### src/rtl/rvx_spi_subordinate.sv
// SPI mode-0 subordinate: oversampled pins, MSB-first full-duplex words over valid/ready.
// Latency: pin edges act two clocks after first sampling; rx_valid is registered one cycle after.
// Backpressure: one-entry TX holding buffer (tx_ready = empty); an empty buffer at load sends zeros.
module rvx_spi_subordinate #(
    parameter int DATA_WIDTH = 8
) (
    input  logic                  clock,
    input  logic                  reset_n,
    input  logic                  sclk,
    input  logic                  pico,
    input  logic                  cs,
    output logic                  poci,
    output logic                  poci_oe,
    input  logic [DATA_WIDTH-1:0] tx_data,
    input  logic                  tx_valid,
    output logic                  tx_ready,
    output logic [DATA_WIDTH-1:0] rx_data,
    output logic                  rx_valid,
    output logic                  tx_underrun
);

    localparam int CW = $clog2(DATA_WIDTH);

    typedef enum logic {
        IDLE   = 1'b0,
        ACTIVE = 1'b1
    } state_t;

    logic [1:0] sclk_sync_q, pico_sync_q, cs_sync_q;
    logic       sclk_prev_q, cs_prev_q;
    logic       sclk_s, pico_s, cs_s;
    logic       sclk_rise, sclk_fall, cs_fall, cs_rise;

    state_t                state_q, state_d;
    logic [CW-1:0]         bit_count_q, bit_count_d;
    logic                  word_done_q, word_done_d;
    logic [DATA_WIDTH-1:0] rx_shift_q, rx_shift_d;
    logic [DATA_WIDTH-1:0] rx_data_q, rx_data_d;
    logic                  rx_valid_q, rx_valid_d;
    logic [DATA_WIDTH-1:0] tx_shift_q, tx_shift_d;
    logic                  tx_underrun_q, tx_underrun_d;
    logic [DATA_WIDTH-1:0] buf_dat_q, buf_dat_d;
    logic                  buf_full_q, buf_full_d;
    logic                  word_load;
    logic                  buf_wr;
    logic [DATA_WIDTH-1:0] rx_next;

    assign sclk_s = sclk_sync_q[1];
    assign pico_s = pico_sync_q[1];
    assign cs_s   = cs_sync_q[1];

    assign sclk_rise = sclk_s & ~sclk_prev_q;
    assign sclk_fall = ~sclk_s & sclk_prev_q;
    assign cs_fall   = ~cs_s & cs_prev_q;
    assign cs_rise   = cs_s & ~cs_prev_q;

    assign rx_next = {rx_shift_q[DATA_WIDTH-2:0], pico_s};
    assign buf_wr  = tx_valid & ~buf_full_q;

    always_comb begin
        state_d       = state_q;
        bit_count_d   = bit_count_q;
        word_done_d   = word_done_q;
        rx_shift_d    = rx_shift_q;
        rx_data_d     = rx_data_q;
        rx_valid_d    = 1'b0;
        tx_shift_d    = tx_shift_q;
        tx_underrun_d = 1'b0;
        buf_dat_d     = buf_dat_q;
        buf_full_d    = buf_full_q;
        word_load     = 1'b0;

        case (state_q)
            IDLE: begin
                if (cs_fall) begin
                    state_d     = ACTIVE;
                    bit_count_d = '0;
                    word_done_d = 1'b0;
                    word_load   = 1'b1;
                end
            end
            ACTIVE: begin
                // A cs edge takes priority over any SCLK edge seen in the same cycle.
                if (cs_rise) begin
                    state_d     = IDLE;
                    bit_count_d = '0;
                    word_done_d = 1'b0;
                end else if (sclk_rise) begin
                    rx_shift_d = rx_next;
                    if (bit_count_q == CW'(DATA_WIDTH - 1)) begin
                        rx_data_d   = rx_next;
                        rx_valid_d  = 1'b1;
                        bit_count_d = '0;
                        word_done_d = 1'b1;
                    end else begin
                        bit_count_d = bit_count_q + CW'(1);
                    end
                end else if (sclk_fall) begin
                    if (word_done_q) begin
                        word_done_d = 1'b0;
                        word_load   = 1'b1;
                    end else begin
                        tx_shift_d = {tx_shift_q[DATA_WIDTH-2:0], 1'b0};
                    end
                end
            end
            default: state_d = IDLE;
        endcase

        // The load sees the pre-write buffer state; a same-cycle write lands afterwards.
        if (word_load) begin
            if (buf_full_q) begin
                tx_shift_d = buf_dat_q;
                buf_full_d = 1'b0;
            end else begin
                tx_shift_d    = '0;
                tx_underrun_d = 1'b1;
            end
        end

        if (buf_wr) begin
            buf_dat_d  = tx_data;
            buf_full_d = 1'b1;
        end
    end

    always_ff @(posedge clock or negedge reset_n) begin
        if (!reset_n) begin
            sclk_sync_q   <= 2'b00;
            pico_sync_q   <= 2'b00;
            cs_sync_q     <= 2'b11;
            sclk_prev_q   <= 1'b0;
            cs_prev_q     <= 1'b1;
            state_q       <= IDLE;
            bit_count_q   <= '0;
            word_done_q   <= 1'b0;
            rx_shift_q    <= '0;
            rx_data_q     <= '0;
            rx_valid_q    <= 1'b0;
            tx_shift_q    <= '0;
            tx_underrun_q <= 1'b0;
            buf_dat_q     <= '0;
            buf_full_q    <= 1'b0;
        end else begin
            sclk_sync_q   <= {sclk_sync_q[0], sclk};
            pico_sync_q   <= {pico_sync_q[0], pico};
            cs_sync_q     <= {cs_sync_q[0], cs};
            sclk_prev_q   <= sclk_s;
            cs_prev_q     <= cs_s;
            state_q       <= state_d;
            bit_count_q   <= bit_count_d;
            word_done_q   <= word_done_d;
            rx_shift_q    <= rx_shift_d;
            rx_data_q     <= rx_data_d;
            rx_valid_q    <= rx_valid_d;
            tx_shift_q    <= tx_shift_d;
            tx_underrun_q <= tx_underrun_d;
            buf_dat_q     <= buf_dat_d;
            buf_full_q    <= buf_full_d;
        end
    end

    assign poci        = tx_shift_q[DATA_WIDTH-1];
    assign poci_oe     = ~cs_s;
    assign tx_ready    = ~buf_full_q;
    assign rx_data     = rx_data_q;
    assign rx_valid    = rx_valid_q;
    assign tx_underrun = tx_underrun_q;

endmodule

### config.mk
export PLATFORM = asap7
export DESIGN_NAME = rvx_spi_subordinate
export DESIGN_NICKNAME = d
export VERILOG_FILES = /design/src/rtl/rvx_spi_subordinate.sv
export SDC_FILE = /design/constraint.sdc
export NUM_CORES = 1
export LEC_CHECK = 0
export BUFFER_PORTS_ARGS = -buffer_cell BUFx2_ASAP7_75t_R
export CORE_ASPECT_RATIO = 0.8
export CORE_MARGIN = 0.5
export CORE_UTILIZATION = 60
export CORNER = BC
export DETAILED_ROUTE_END_ITERATION = 6
export GPL_ROUTABILITY_DRIVEN = 0
export GPL_TIMING_DRIVEN = 1
export PLACE_DENSITY = 0.92
export SETUP_SLACK_MARGIN = 20.0
export SYNTH_ARGS = -nofsm -noshare
export SYNTH_HDL_FRONTEND = slang
export SYNTH_SLANG_ARGS = --single-unit
### constraint.sdc
# times in ps, capacitances in fF
create_clock -name clock -period 360 [get_ports clock]
set_clock_uncertainty 10 [all_clocks]
set_input_delay 36 -clock clock [delete_from_list [all_inputs] [get_ports clock]]
set_output_delay 36 -clock clock [all_outputs]
set_load 5 [all_outputs]
==> results.py, run 1 <==
metrics = {
    "setup_path": {
        "r2r_slack_ps": 152,
        "endpoint_kind": "flip-flop",
        "slowest_delay_ps": 73,
        "crit_chain": "INVx4 > OR3x1 > OA21x2 > OR3x1 > AOI22x1",
        "r2r_cells": 5,
        "worst_ep_required_time_ps": 377,
        "critPathMaxFanout": 9,
        "crit_top_cell": "OR3x1",
        "start_kind": "flip-flop",
        "startpoint": "state_q",
        "reg2reg_to": "tx_shift_q[7]",
        "critPathKind": "flip-flop to flip-flop",
        "cpMaxStageDelayCell": "DFFASRHQNx1",
        "critPathArrivalTime_ps": 225,
        "r2r-start": "state_q",
    },
    "synth": {
        "yosysSeqAreaShare_pct": 59.1,
        "synthCells": 176,
        "yosys_warnings": 1,
        "ys_types": 28,
        "synthArstFlopShare_pct": 100,
        "netlist.area_leader.share_pct": 59.1,
        "synth-seq-cells": 47,
        "synthesis.area_um2": 30.2,
        "synth_top_flop_cell": "DFFASRHQNx1",
        "syn_area_per_cell_um2": 0.171,
        "synth_top_cell_by_area": "DFFASRHQNx1",
        "synth_area_leaders": "DFFASRHQNx1, OA21x2, NAND2x1",
    },
    "floorplan": {
        "die_h_um": 7.34,
        "core_um2": 49.0,
        "die_x_um": 8.93,
        "initial_utilization_pct": 61.6,
        "ios": 27,
        "rows": 23,
        "die_area_um2": 65.5,
    },
    "grt": {
        "track_usage_pct": 9.32,
        "grt_max_degree": 48,
        "grt_pass1_wl_um": 739,
        "grt_pass1_vias": 1700,
        "grt_overflow": 0,
    },
    "cts": {
        "numCtsBuffers": 5,
        "cts_tree": "done",
        "cts.reportedPaths.clkPinSlew_ps": 29,
        "cts_sinks": 47,
        "insertion_delay_ps": 40,
        "clockBufferDepth": 2,
        "cts-htree-levels": 2,
        "cts-root-buf": "BUFx2",
        "cts_setup_buffers": 0,
    },
    "power_and_ir_drop": {
        "power_leakage_uw": 0.0164,
        "p_per_area_mw_per_mm2": 14100,
        "peakVddDrop_mv": 4.29,
        "pwr-share-clk_pct": 20.5,
        "comb_power_share_pct": 23.9,
        "p_int_uw": 338,
        "power_switching_uw": 173,
        "share_seq_of_total_power_pct": 55.7,
        "switching_share_pct": 33.9,
    },
    "detailed_routing": {
        "dr.pass1.iters": 3,
        "drtIter0Drc": 31,
        "vias_per_cell": 6.05,
        "drc": 0,
        "antenna_left": 0,
        "wirelength_um": 450,
        "dr_wl_m4_um": 39,
        "dr_total_vias": 1863,
        "detailroute.wirelength.m3_um": 239,
        "wl_m2_um": 164,
        "top_layer_used": "M5",
        "wl_per_cell_um": 1.46,
    },
    "sta": {
        "fin_setup_tns_ps": 0,
        "max-slew-margin-rel_pct": 52.8,
        "setup_violations": 0,
        "period_share_pct": 57.8,
        "slew_viol_final": 0,
        "min_period_ps": 208,
        "hold_viol": 0,
        "worstMarginPinSlew_ps": 151,
        "max_freq_ghz": 4.81,
        "rsz0062_at_grt": "false",
    },
    "final_layout": {
        "antenna_cells": 0,
        "final_util_pct": 74.1,
        "multi_input_area_um2": 10.5,
        "drive_gt1_share_pct": 34.7,
        "syn2layout_area_growth_pct": 20.3,
        "mostFrequentLayoutCells": "DFFASRHQNx1, TIEHIx1, BUFx2",
        "fin_nets": 275,
        "seqCellArea_um2": 17.8,
        "fillCellCount": 246,
    },
    "min_path": {
        "hold_path.startpoint": "pico",
        "hold_end": "pico_sync_q[0]",
        "whs_path_depth": 3,
        "holdCritPathClass": "input port to flip-flop",
    },
    "placement": {
        "io_buffers": 26,
        "hpwl_um": 321,
    },
    "job": {
        "max_cap_violations": 0,
    },
    "run_status": {
        "status": "finished, final reports clean",
    },
}
-- repair_timing --
action,in CTS,in global routing
gates resized for setup,0,0
hold buffers,14,0
hold endpoints to repair,11,0
-- sequential cells by signal, indices dropped and copies added, names as in the netlist --
signal,count
sclk_sync_q,2
rx_shift_q,7
buf_dat_q,8
rx_valid,1
cs_prev_q,1
pico_sync_q,2
tx_underrun,1
rx_data,8
word_done_q,1
sclk_prev_q,1
bit_count_q,3
state_q,1
buf_full_q,1
cs_sync_q,2
tx_shift_q,8
-- worst max-delay path, delay by kind of cell, from the launching register on --
kind / cells / cell delay (ps)
AOI/OAI and AO/OA: 2 / 40
buffers and inverters: 1 / 9
DFF: 1 / 73
and+or+nand+nor: 2 / 62
-- power groups by stage --
stage | registers (µW) | clock network [µW] | logic, µW
final | 284 | 104 | 122
after global routing | 287 | 110 | 127
after CTS | 283 | 105 | 121
after detailed placement | 288 | 0 | 117
after global placement | 288 | 0 | 114
after floorplan | 278 | 0 | 108
-- per-stage QoR --
step / hold slack (ps) / power, µW / area, µm² / std cells / setup slack (ps)
after global placement: 21.1 / 402 / 34.5 / 286 / 162
after floorplan: 0.208 / 387 / 32.2 / 222 / 169
after global routing: 2.79 / 524 / 36.3 / 308 / 147
after detailed placement: 21.3 / 406 / 34.5 / 286 / 158
final: 5.30 / 511 / 36.3 / 308 / 152
after CTS: 4.69 / 509 / 36.3 / 308 / 153
-- cells in the mapped netlist, types with 2 or more instances --
library cell	n
BUFx2	3
AND3x1	2
DFFASRHQNx1	47
AOI21x1	7
NAND2x1	20
AND2x2	8
AO21x1	4
INVx1	16
OAI21x1	7
OR3x1	10
AOI22x1	7
OA21x2	26
BUFx6f	4
-- worst max-delay path by stage --
stage | endpoint | slack (ps)
6_report | tx_shift_q[7] | 152
5_1_grt | tx_shift_q[4] | 147
4_1_cts | tx_shift_q[7] | 153
3_5_place_dp | tx_shift_q[7] | 158
3_3_place_gp | tx_shift_q[7] | 162
2_1_floorplan | tx_shift_q[7] | 169
-- cell type report --
class / instances / share of cell area [%]
Tap cell: 46 / 3.70
Sequential cell: 47 / 49.1
Multi-Input combinational cell: 101 / 28.9
Tie cell: 47 / 5.67
Clock buffer: 8 / 2.05
Timing Repair Buffer: 40 / 8.04
Inverter: 19 / 2.53
-- cell families (layout without fill, tap and decap cells) --
kind of cell	count (synthesis)	in the layout	synth area share [%]
buffers and inverters	27	67	6.00
DFF	47	47	59.1
and+or+nand+nor	48	48	15.2
other	1	47	0.145
AOI/OAI and AO/OA	53	53	19.5
-- routing by layer --
| metal | track usage [%] | up-vias |
|---|---|---|
| M7 | 0 | - |
| M6 | 0 | 0 |
| M5 | 2.65 | 0 |
| M4 | 2.57 | 16 |
| M3 | 19.0 | 107 |
| M2 | 21.8 | 1034 |
| M1 | - | 706 |
No activity file was read; power rests on OpenSTA's default activity.
==> run 2: changes to the inputs <==
--- a/config.mk
+++ b/config.mk
@@ -8,12 +8,12 @@
 export BUFFER_PORTS_ARGS = -buffer_cell BUFx2_ASAP7_75t_R
 export CORE_ASPECT_RATIO = 0.8
 export CORE_MARGIN = 0.5
-export CORE_UTILIZATION = 60
+export CORE_UTILIZATION = 52
 export CORNER = BC
 export DETAILED_ROUTE_END_ITERATION = 6
 export GPL_ROUTABILITY_DRIVEN = 0
 export GPL_TIMING_DRIVEN = 1
-export PLACE_DENSITY = 0.92
+export PLACE_DENSITY = 0.86
 export SETUP_SLACK_MARGIN = 20.0
 export SYNTH_ARGS = -nofsm -noshare
 export SYNTH_HDL_FRONTEND = slang
==> constraint.sdc (replaced) <==
# times in ps, capacitances in fF
create_clock -name clock -period 170 [get_ports clock]
set_clock_uncertainty 10 [all_clocks]
set_input_delay 17 -clock clock [delete_from_list [all_inputs] [get_ports clock]]
set_output_delay 17 -clock clock [all_outputs]
set_load 5 [all_outputs]
==> run 2 against run 1 <==
The run now ends with negative setup slack unresolved. First-iteration DRC count rose by 42%. Combinational power grew to 2.9 times the previous value. Critical path depth unchanged. Clock power is 59% higher. Register-to-register slack lost 160 ps. Setup slack got worse by 160 ps. Maximum frequency increased by 16%. Critical path type unchanged. Critical endpoint is now tx_shift_q[2]. Largest power group unchanged.
==> results.py, run 2 (synthesis gave the netlist of run 1 again) <==
metrics = {
    "floorplan": {
        "die_x_um": 9.51,
        "initial_utilization_pct": 53.0,
        "core_um2": 56.9,
        "rows": 25,
        "die_h_um": 7.81,
        "ios": 27,
        "die_area_um2": 74.3,
    },
    "detailed_routing": {
        "wl_m2_um": 178,
        "drtIter0Drc": 44,
        "dr_wl_m4_um": 39,
        "antenna_left": 0,
        "drc": 0,
        "dr_total_vias": 2022,
        "wirelength_um": 472,
        "dr.pass1.iters": 3,
        "wl_per_cell_um": 1.33,
        "detailroute.wirelength.m3_um": 245,
        "vias_per_cell": 5.68,
    },
    "grt": {
        "grt_pass1_wl_um": 812,
        "grt_use_m2_pct": 20.2,
        "track_usage_pct": 8.74,
        "grt-busiest-layer": "M2",
        "grtUsagem3_pct": 17.6,
        "grt_max_degree": 21,
        "grt_pass1_vias": 1953,
        "grt_overflow": 0,
        "use_m4_pct": 2.68,
    },
    "placement": {
        "pre_cts_slack_ps": -10.8,
        "hpwl_um": 305,
        "dpl.cell_count": 308,
        "io_buffers": 26,
        "placed_area_um2": 36.3,
    },
    "final_layout": {
        "syn2layout_area_growth_pct": 34.6,
        "seqCellArea_um2": 17.8,
        "final_area_um2": 40.6,
        "final_common_cell": "BUFx2",
        "mostFrequentLayoutCells": "BUFx2, DFFASRHQNx1, TIEHIx1",
        "drive_gt1_share_pct": 46.1,
        "fillCellCount": 274,
        "multi_input_area_um2": 10.9,
        "stdcell_count": 356,
        "fin_nets": 321,
        "antenna_cells": 0,
    },
    "sta": {
        "max-slew-margin-rel_pct": 78.5,
        "setup_violations": 23,
        "worst_slack_ps": -8.67,
        "rsz0062_at_grt": "true",
        "hold_viol": 0,
        "worstMarginPinSlew_ps": 68.8,
        "slew_viol_final": 0,
        "period_share_pct": 105,
        "fin_setup_tns_ps": -142,
        "max_freq_ghz": 5.60,
        "min_period_ps": 179,
    },
    "setup_path": {
        "worst_ep_required_time_ps": 186,
        "start_kind": "flip-flop",
        "critPathKind": "flip-flop to flip-flop",
        "critPathMaxFanout": 8,
        "endpoint_kind": "flip-flop",
        "critPathArrivalTime_ps": 195,
    },
    "power_and_ir_drop": {
        "p_per_area_mw_per_mm2": 27100,
        "peakVddDrop_mv": 6.09,
        "power_leakage_uw": 0.0201,
    },
    "cts": {
        "numCtsBuffers": 5,
        "clockBufferDepth": 2,
        "cts-htree-levels": 2,
        "cts-root-buf": "BUFx2",
        "cts_tree": "done",
        "cts_sinks": 47,
        "cts.reportedPaths.clkPinSlew_ps": 27,
        "insertion_delay_ps": 39,
    },
    "job": {
        "max_cap_violations": 0,
    },
    "run_status": {
        "status": "complete, but fails checks",
        "violations": "negative setup slack",
    },
    "min_path": {
        "holdCritPathClass": "input port to flip-flop",
    },
}
-- run 2: cell types whose count changed in the layout (fill, tap and decap cells not counted), sizes merged --
cell and delta:
BUF +44
-- run 2: area by class of cell --
type | instances | area share (%)
clock buffer | 6 | 1.08
multi-input combinational | 101 | 26.9
timing repair buffer | 86 | 17.2
tap | 50 | 3.59
inverter | 19 | 2.30
tie | 47 | 5.06
sequential | 47 | 43.9
-- run 2: metrics by stage --
| step | hold slack (ps) | total power (µW) | utilization (%) |
|---|---|---|---|
| after floorplan | -18.8 | 827 | - |
| after global placement | 8.05 | 876 | 63.9 |
| after detailed placement | 8.10 | 880 | 63.9 |
| after CTS | 1.80 | 1090 | 70.4 |
| after global routing | 0.655 | 1140 | 71.4 |
| final | 2.80 | 1100 | 71.4 |
-- run 2: per-layer routing --
| metal | vias up | share of wire [%] |
|---|---|---|
| M3 | 100 | 52 |
| M1 | 796 | - |
| M4 | 16 | 8.3 |
| M2 | 1110 | 38 |
| M7 | - | 0 |
| M6 | 0 | 0 |
| M5 | 0 | 1.7 |
-- run 2: what timing repair did --
item                                    4_1_cts  5_1_grt
gates resized for setup                      12        6
hold endpoints to repair                     35        0
hold buffers                                 34        0
endpoints found under the setup margin       32       33
setup buffers                                 5        3
pin swaps                                     6       10
-- run 2: power breakdown --
group / total [µW] / internal [µW] / switching, µW / leakage [µW]
Clock: 165 / 47.6 / 118 / 0.000261
Sequential: 579 / 491 / 87.4 / 0.00544
Combinational: 358 / 191 / 166 / 0.0144
-- run 2: final timing paths --
| path | from | end | slack, ps | depth (start not counted) |
|---|---|---|---|---|
| min in group asynchronous | reset_n | tx_shift_q[7] | 12 | 5 |
| max reg2reg | cs_sync_q[1] | tx_shift_q[2] | -9 | 5 |
| min | tx_data[6] | buf_dat_q[6] | 3 | 4 |
| max | cs_sync_q[1] | tx_shift_q[2] | -9 | 5 |
| max in group asynchronous | reset_n | buf_dat_q[6] | 105 | 5 |
| min reg2reg | sclk_sync_q[0] | sclk_sync_q[1] | 22 | 1 |
-- run 2: worst max-delay path, stage by stage, from the launching register on --
cell         delay (ps)
DFFASRHQNx1          52
INVx3                12
OR3x2                31
OA21x2               23
OR3x1                25
AOI22x1              10
==> run 3: changes to the inputs <==
--- a/config.mk
+++ b/config.mk
@@ -11,9 +11,8 @@
 export CORE_UTILIZATION = 52
 export CORNER = BC
 export DETAILED_ROUTE_END_ITERATION = 6
-export GPL_ROUTABILITY_DRIVEN = 0
 export GPL_TIMING_DRIVEN = 1
-export PLACE_DENSITY = 0.86
+export PLACE_DENSITY = 0.77
 export SETUP_SLACK_MARGIN = 20.0
 export SYNTH_ARGS = -nofsm -noshare
 export SYNTH_HDL_FRONTEND = slang
==> run 3 against run 2 <==
The flow still finishes with violations (negative setup slack). Cell count rose by 2.2%. Wire length is 5.1% higher. Die area is the same. Utilization rose by 1.7 points. Critical path depth is the same. Sequential power is 0.7% higher. First-iteration DRC count down 57%. Global-route usage grew 0.18 points. Total power rose by 7.0%. Clock power grew 41%. Via count is 3.4% higher. Highest routed layer unchanged.
==> results.py, run 3 (synthesis gave the netlist of run 1 again) <==
metrics = {
    "detailed_routing": {
        "drc": 0,
        "detailroute.wirelength.m3_um": 254,
        "dr_wl_m4_um": 51,
        "dr_total_vias": 2090,
        "wirelength_um": 496,
        "dr.pass1.iters": 2,
        "drtIter0Drc": 19,
        "antenna_left": 0,
        "vias_per_cell": 5.74,
        "wl_per_cell_um": 1.36,
        "wl_m2_um": 177,
    },
    "power_and_ir_drop": {
        "peakVddDrop_mv": 7.32,
        "total_power_uw": 1180,
        "share_seq_of_total_power_pct": 49.4,
        "pwr-share-clk_pct": 19.8,
        "power_leakage_uw": 0.0210,
        "comb_power_share_pct": 30.8,
        "p_per_area_mw_per_mm2": 28400,
        "power_switching_uw": 397,
        "switching_share_pct": 33.7,
        "p_int_uw": 782,
    },
    "sta": {
        "min_period_ps": 181,
        "fin_setup_tns_ps": -183,
        "rsz0062_at_grt": "true",
        "worstMarginPinSlew_ps": 61.2,
        "max-slew-margin-rel_pct": 80.9,
        "worst_slack_ps": -10.7,
        "hold_viol": 0,
        "setup_violations": 25,
        "slew_viol_final": 0,
        "period_share_pct": 106,
        "max_freq_ghz": 5.53,
    },
    "cts": {
        "cts-root-buf": "BUFx2",
        "insertion_delay_ps": 41,
        "cts.reportedPaths.clkPinSlew_ps": 31,
        "cts-htree-levels": 2,
        "numCtsBuffers": 5,
        "cts_tree": "done",
        "cts_sinks": 47,
        "clockBufferDepth": 2,
    },
    "final_layout": {
        "antenna_cells": 0,
        "mostFrequentLayoutCells": "BUFx2, DFFASRHQNx1, TIEHIx1",
        "final_common_cell": "BUFx2",
        "multi_input_area_um2": 11.1,
        "final_area_um2": 41.6,
        "final_util_pct": 73.1,
        "seqCellArea_um2": 17.8,
        "stdcell_count": 364,
        "fin_nets": 327,
        "syn2layout_area_growth_pct": 37.9,
        "drive_gt1_share_pct": 47.1,
        "fillCellCount": 248,
    },
    "min_path": {
        "holdCritPathClass": "input port to flip-flop",
        "hold_path.startpoint": "tx_valid",
        "hold_end": "buf_full_q",
        "whs_path_depth": 4,
    },
    "floorplan": {
        "die_x_um": 9.51,
        "core_um2": 56.9,
        "die_area_um2": 74.3,
        "die_h_um": 7.81,
        "ios": 27,
        "initial_utilization_pct": 53.0,
        "rows": 25,
    },
    "setup_path": {
        "crit_family": "simple AND/OR/NAND/NOR gates",
        "critPathMaxFanout": 8,
        "r2r-start": "cs_sync_q[1]",
        "path_buf_inv": 1,
        "cpMaxStageDelayCell": "DFFASRHQNx1",
        "critPathKind": "flip-flop to flip-flop",
        "start_kind": "flip-flop",
        "worst_ep_required_time_ps": 187,
        "slowest_delay_ps": 52,
        "endpoint_kind": "flip-flop",
        "r2r_cells": 5,
        "crit_chain": "INVx3 > OR3x2 > OA21x2 > OR3x1 > AOI22x1",
        "r2r_slack_ps": -11,
        "reg2reg_to": "tx_shift_q[4]",
        "critPathArrivalTime_ps": 198,
    },
    "grt": {
        "track_usage_pct": 8.92,
        "grt_pass1_vias": 1906,
        "grt_max_degree": 19,
        "grt_pass1_wl_um": 819,
        "grt_overflow": 0,
    },
    "placement": {
        "hpwl_um": 318,
        "io_buffers": 26,
        "gp_congestion": 0.520,
        "dpl.cell_count": 305,
        "placed_area_um2": 36.1,
    },
    "run_status": {
        "status": "complete, but fails checks",
        "violations": "negative setup slack",
    },
    "job": {
        "max_cap_violations": 0,
    },
}
run 3: worst max path at each step:
stage,end,from,cells past startpoint,slack [ps]
2_1_floorplan,tx_shift_q[7],cs_sync_q[1],6,-20
3_5_place_dp,tx_shift_q[4],cs_sync_q[1],5,-9
3_3_place_gp,tx_shift_q[2],cs_sync_q[1],5,-6
5_1_grt,tx_shift_q[4],sclk_sync_q[1],5,-13
4_1_cts,tx_shift_q[4],cs_sync_q[1],5,-8
6_report,tx_shift_q[4],cs_sync_q[1],5,-11
run 3: per-layer routing:
metal	global-route usage (%)	up-vias	share of wire [%]
M7	0	-	0
M1	-	810	-
M5	1.97	0	2.4
M6	0	0	0
M3	17.8	125	51
M4	3.46	19	10
M2	20.5	1136	36
run 3: final cells by class:
class	instances	area share, %
clock buffers	7	1.72
multi-input cells	101	26.7
flip-flops and latches	47	42.8
tie cells	47	4.94
repair buffers	92	17.9
well taps	50	3.51
inverters	19	2.21
clock inverters	1	0.210
run 3: repair_timing:
item	4_1_cts	5_1_grt
hold buffers	33	8
resized for setup	7	9
pin swaps	16	7
endpoints found under the hold margin	45	8
setup endpoints to repair	30	33
setup buffers	7	3
run 3: power groups by stage:
| stage | Clock, µW | Combinational (µW) | Sequential [µW] |
|---|---|---|---|
| after floorplan | 0 | 235 | 592 |
| after global placement | 0 | 286 | 591 |
| after detailed placement | 0 | 290 | 591 |
| after CTS | 233 | 338 | 579 |
| after global routing | 246 | 379 | 588 |
| final | 233 | 363 | 583 |
run 3: through the flow:
stage	hold slack, ps	setup slack, ps
2_1_floorplan	-18.8	-19.7
3_3_place_gp	8.05	-6.44
3_5_place_dp	8.11	-9.17
4_1_cts	0.324	-8.39
5_1_grt	3.95	-12.6
6_report	4.96	-10.7
run 3: worst reg2reg max path: cells and delay by family, from the launching register on:
kind | cells | stage delay [ps]
buffers and inverters | 1 | 12
and+or+nand+nor | 2 | 58
AOI/OAI and AO/OA | 2 | 35
DFF | 1 | 52
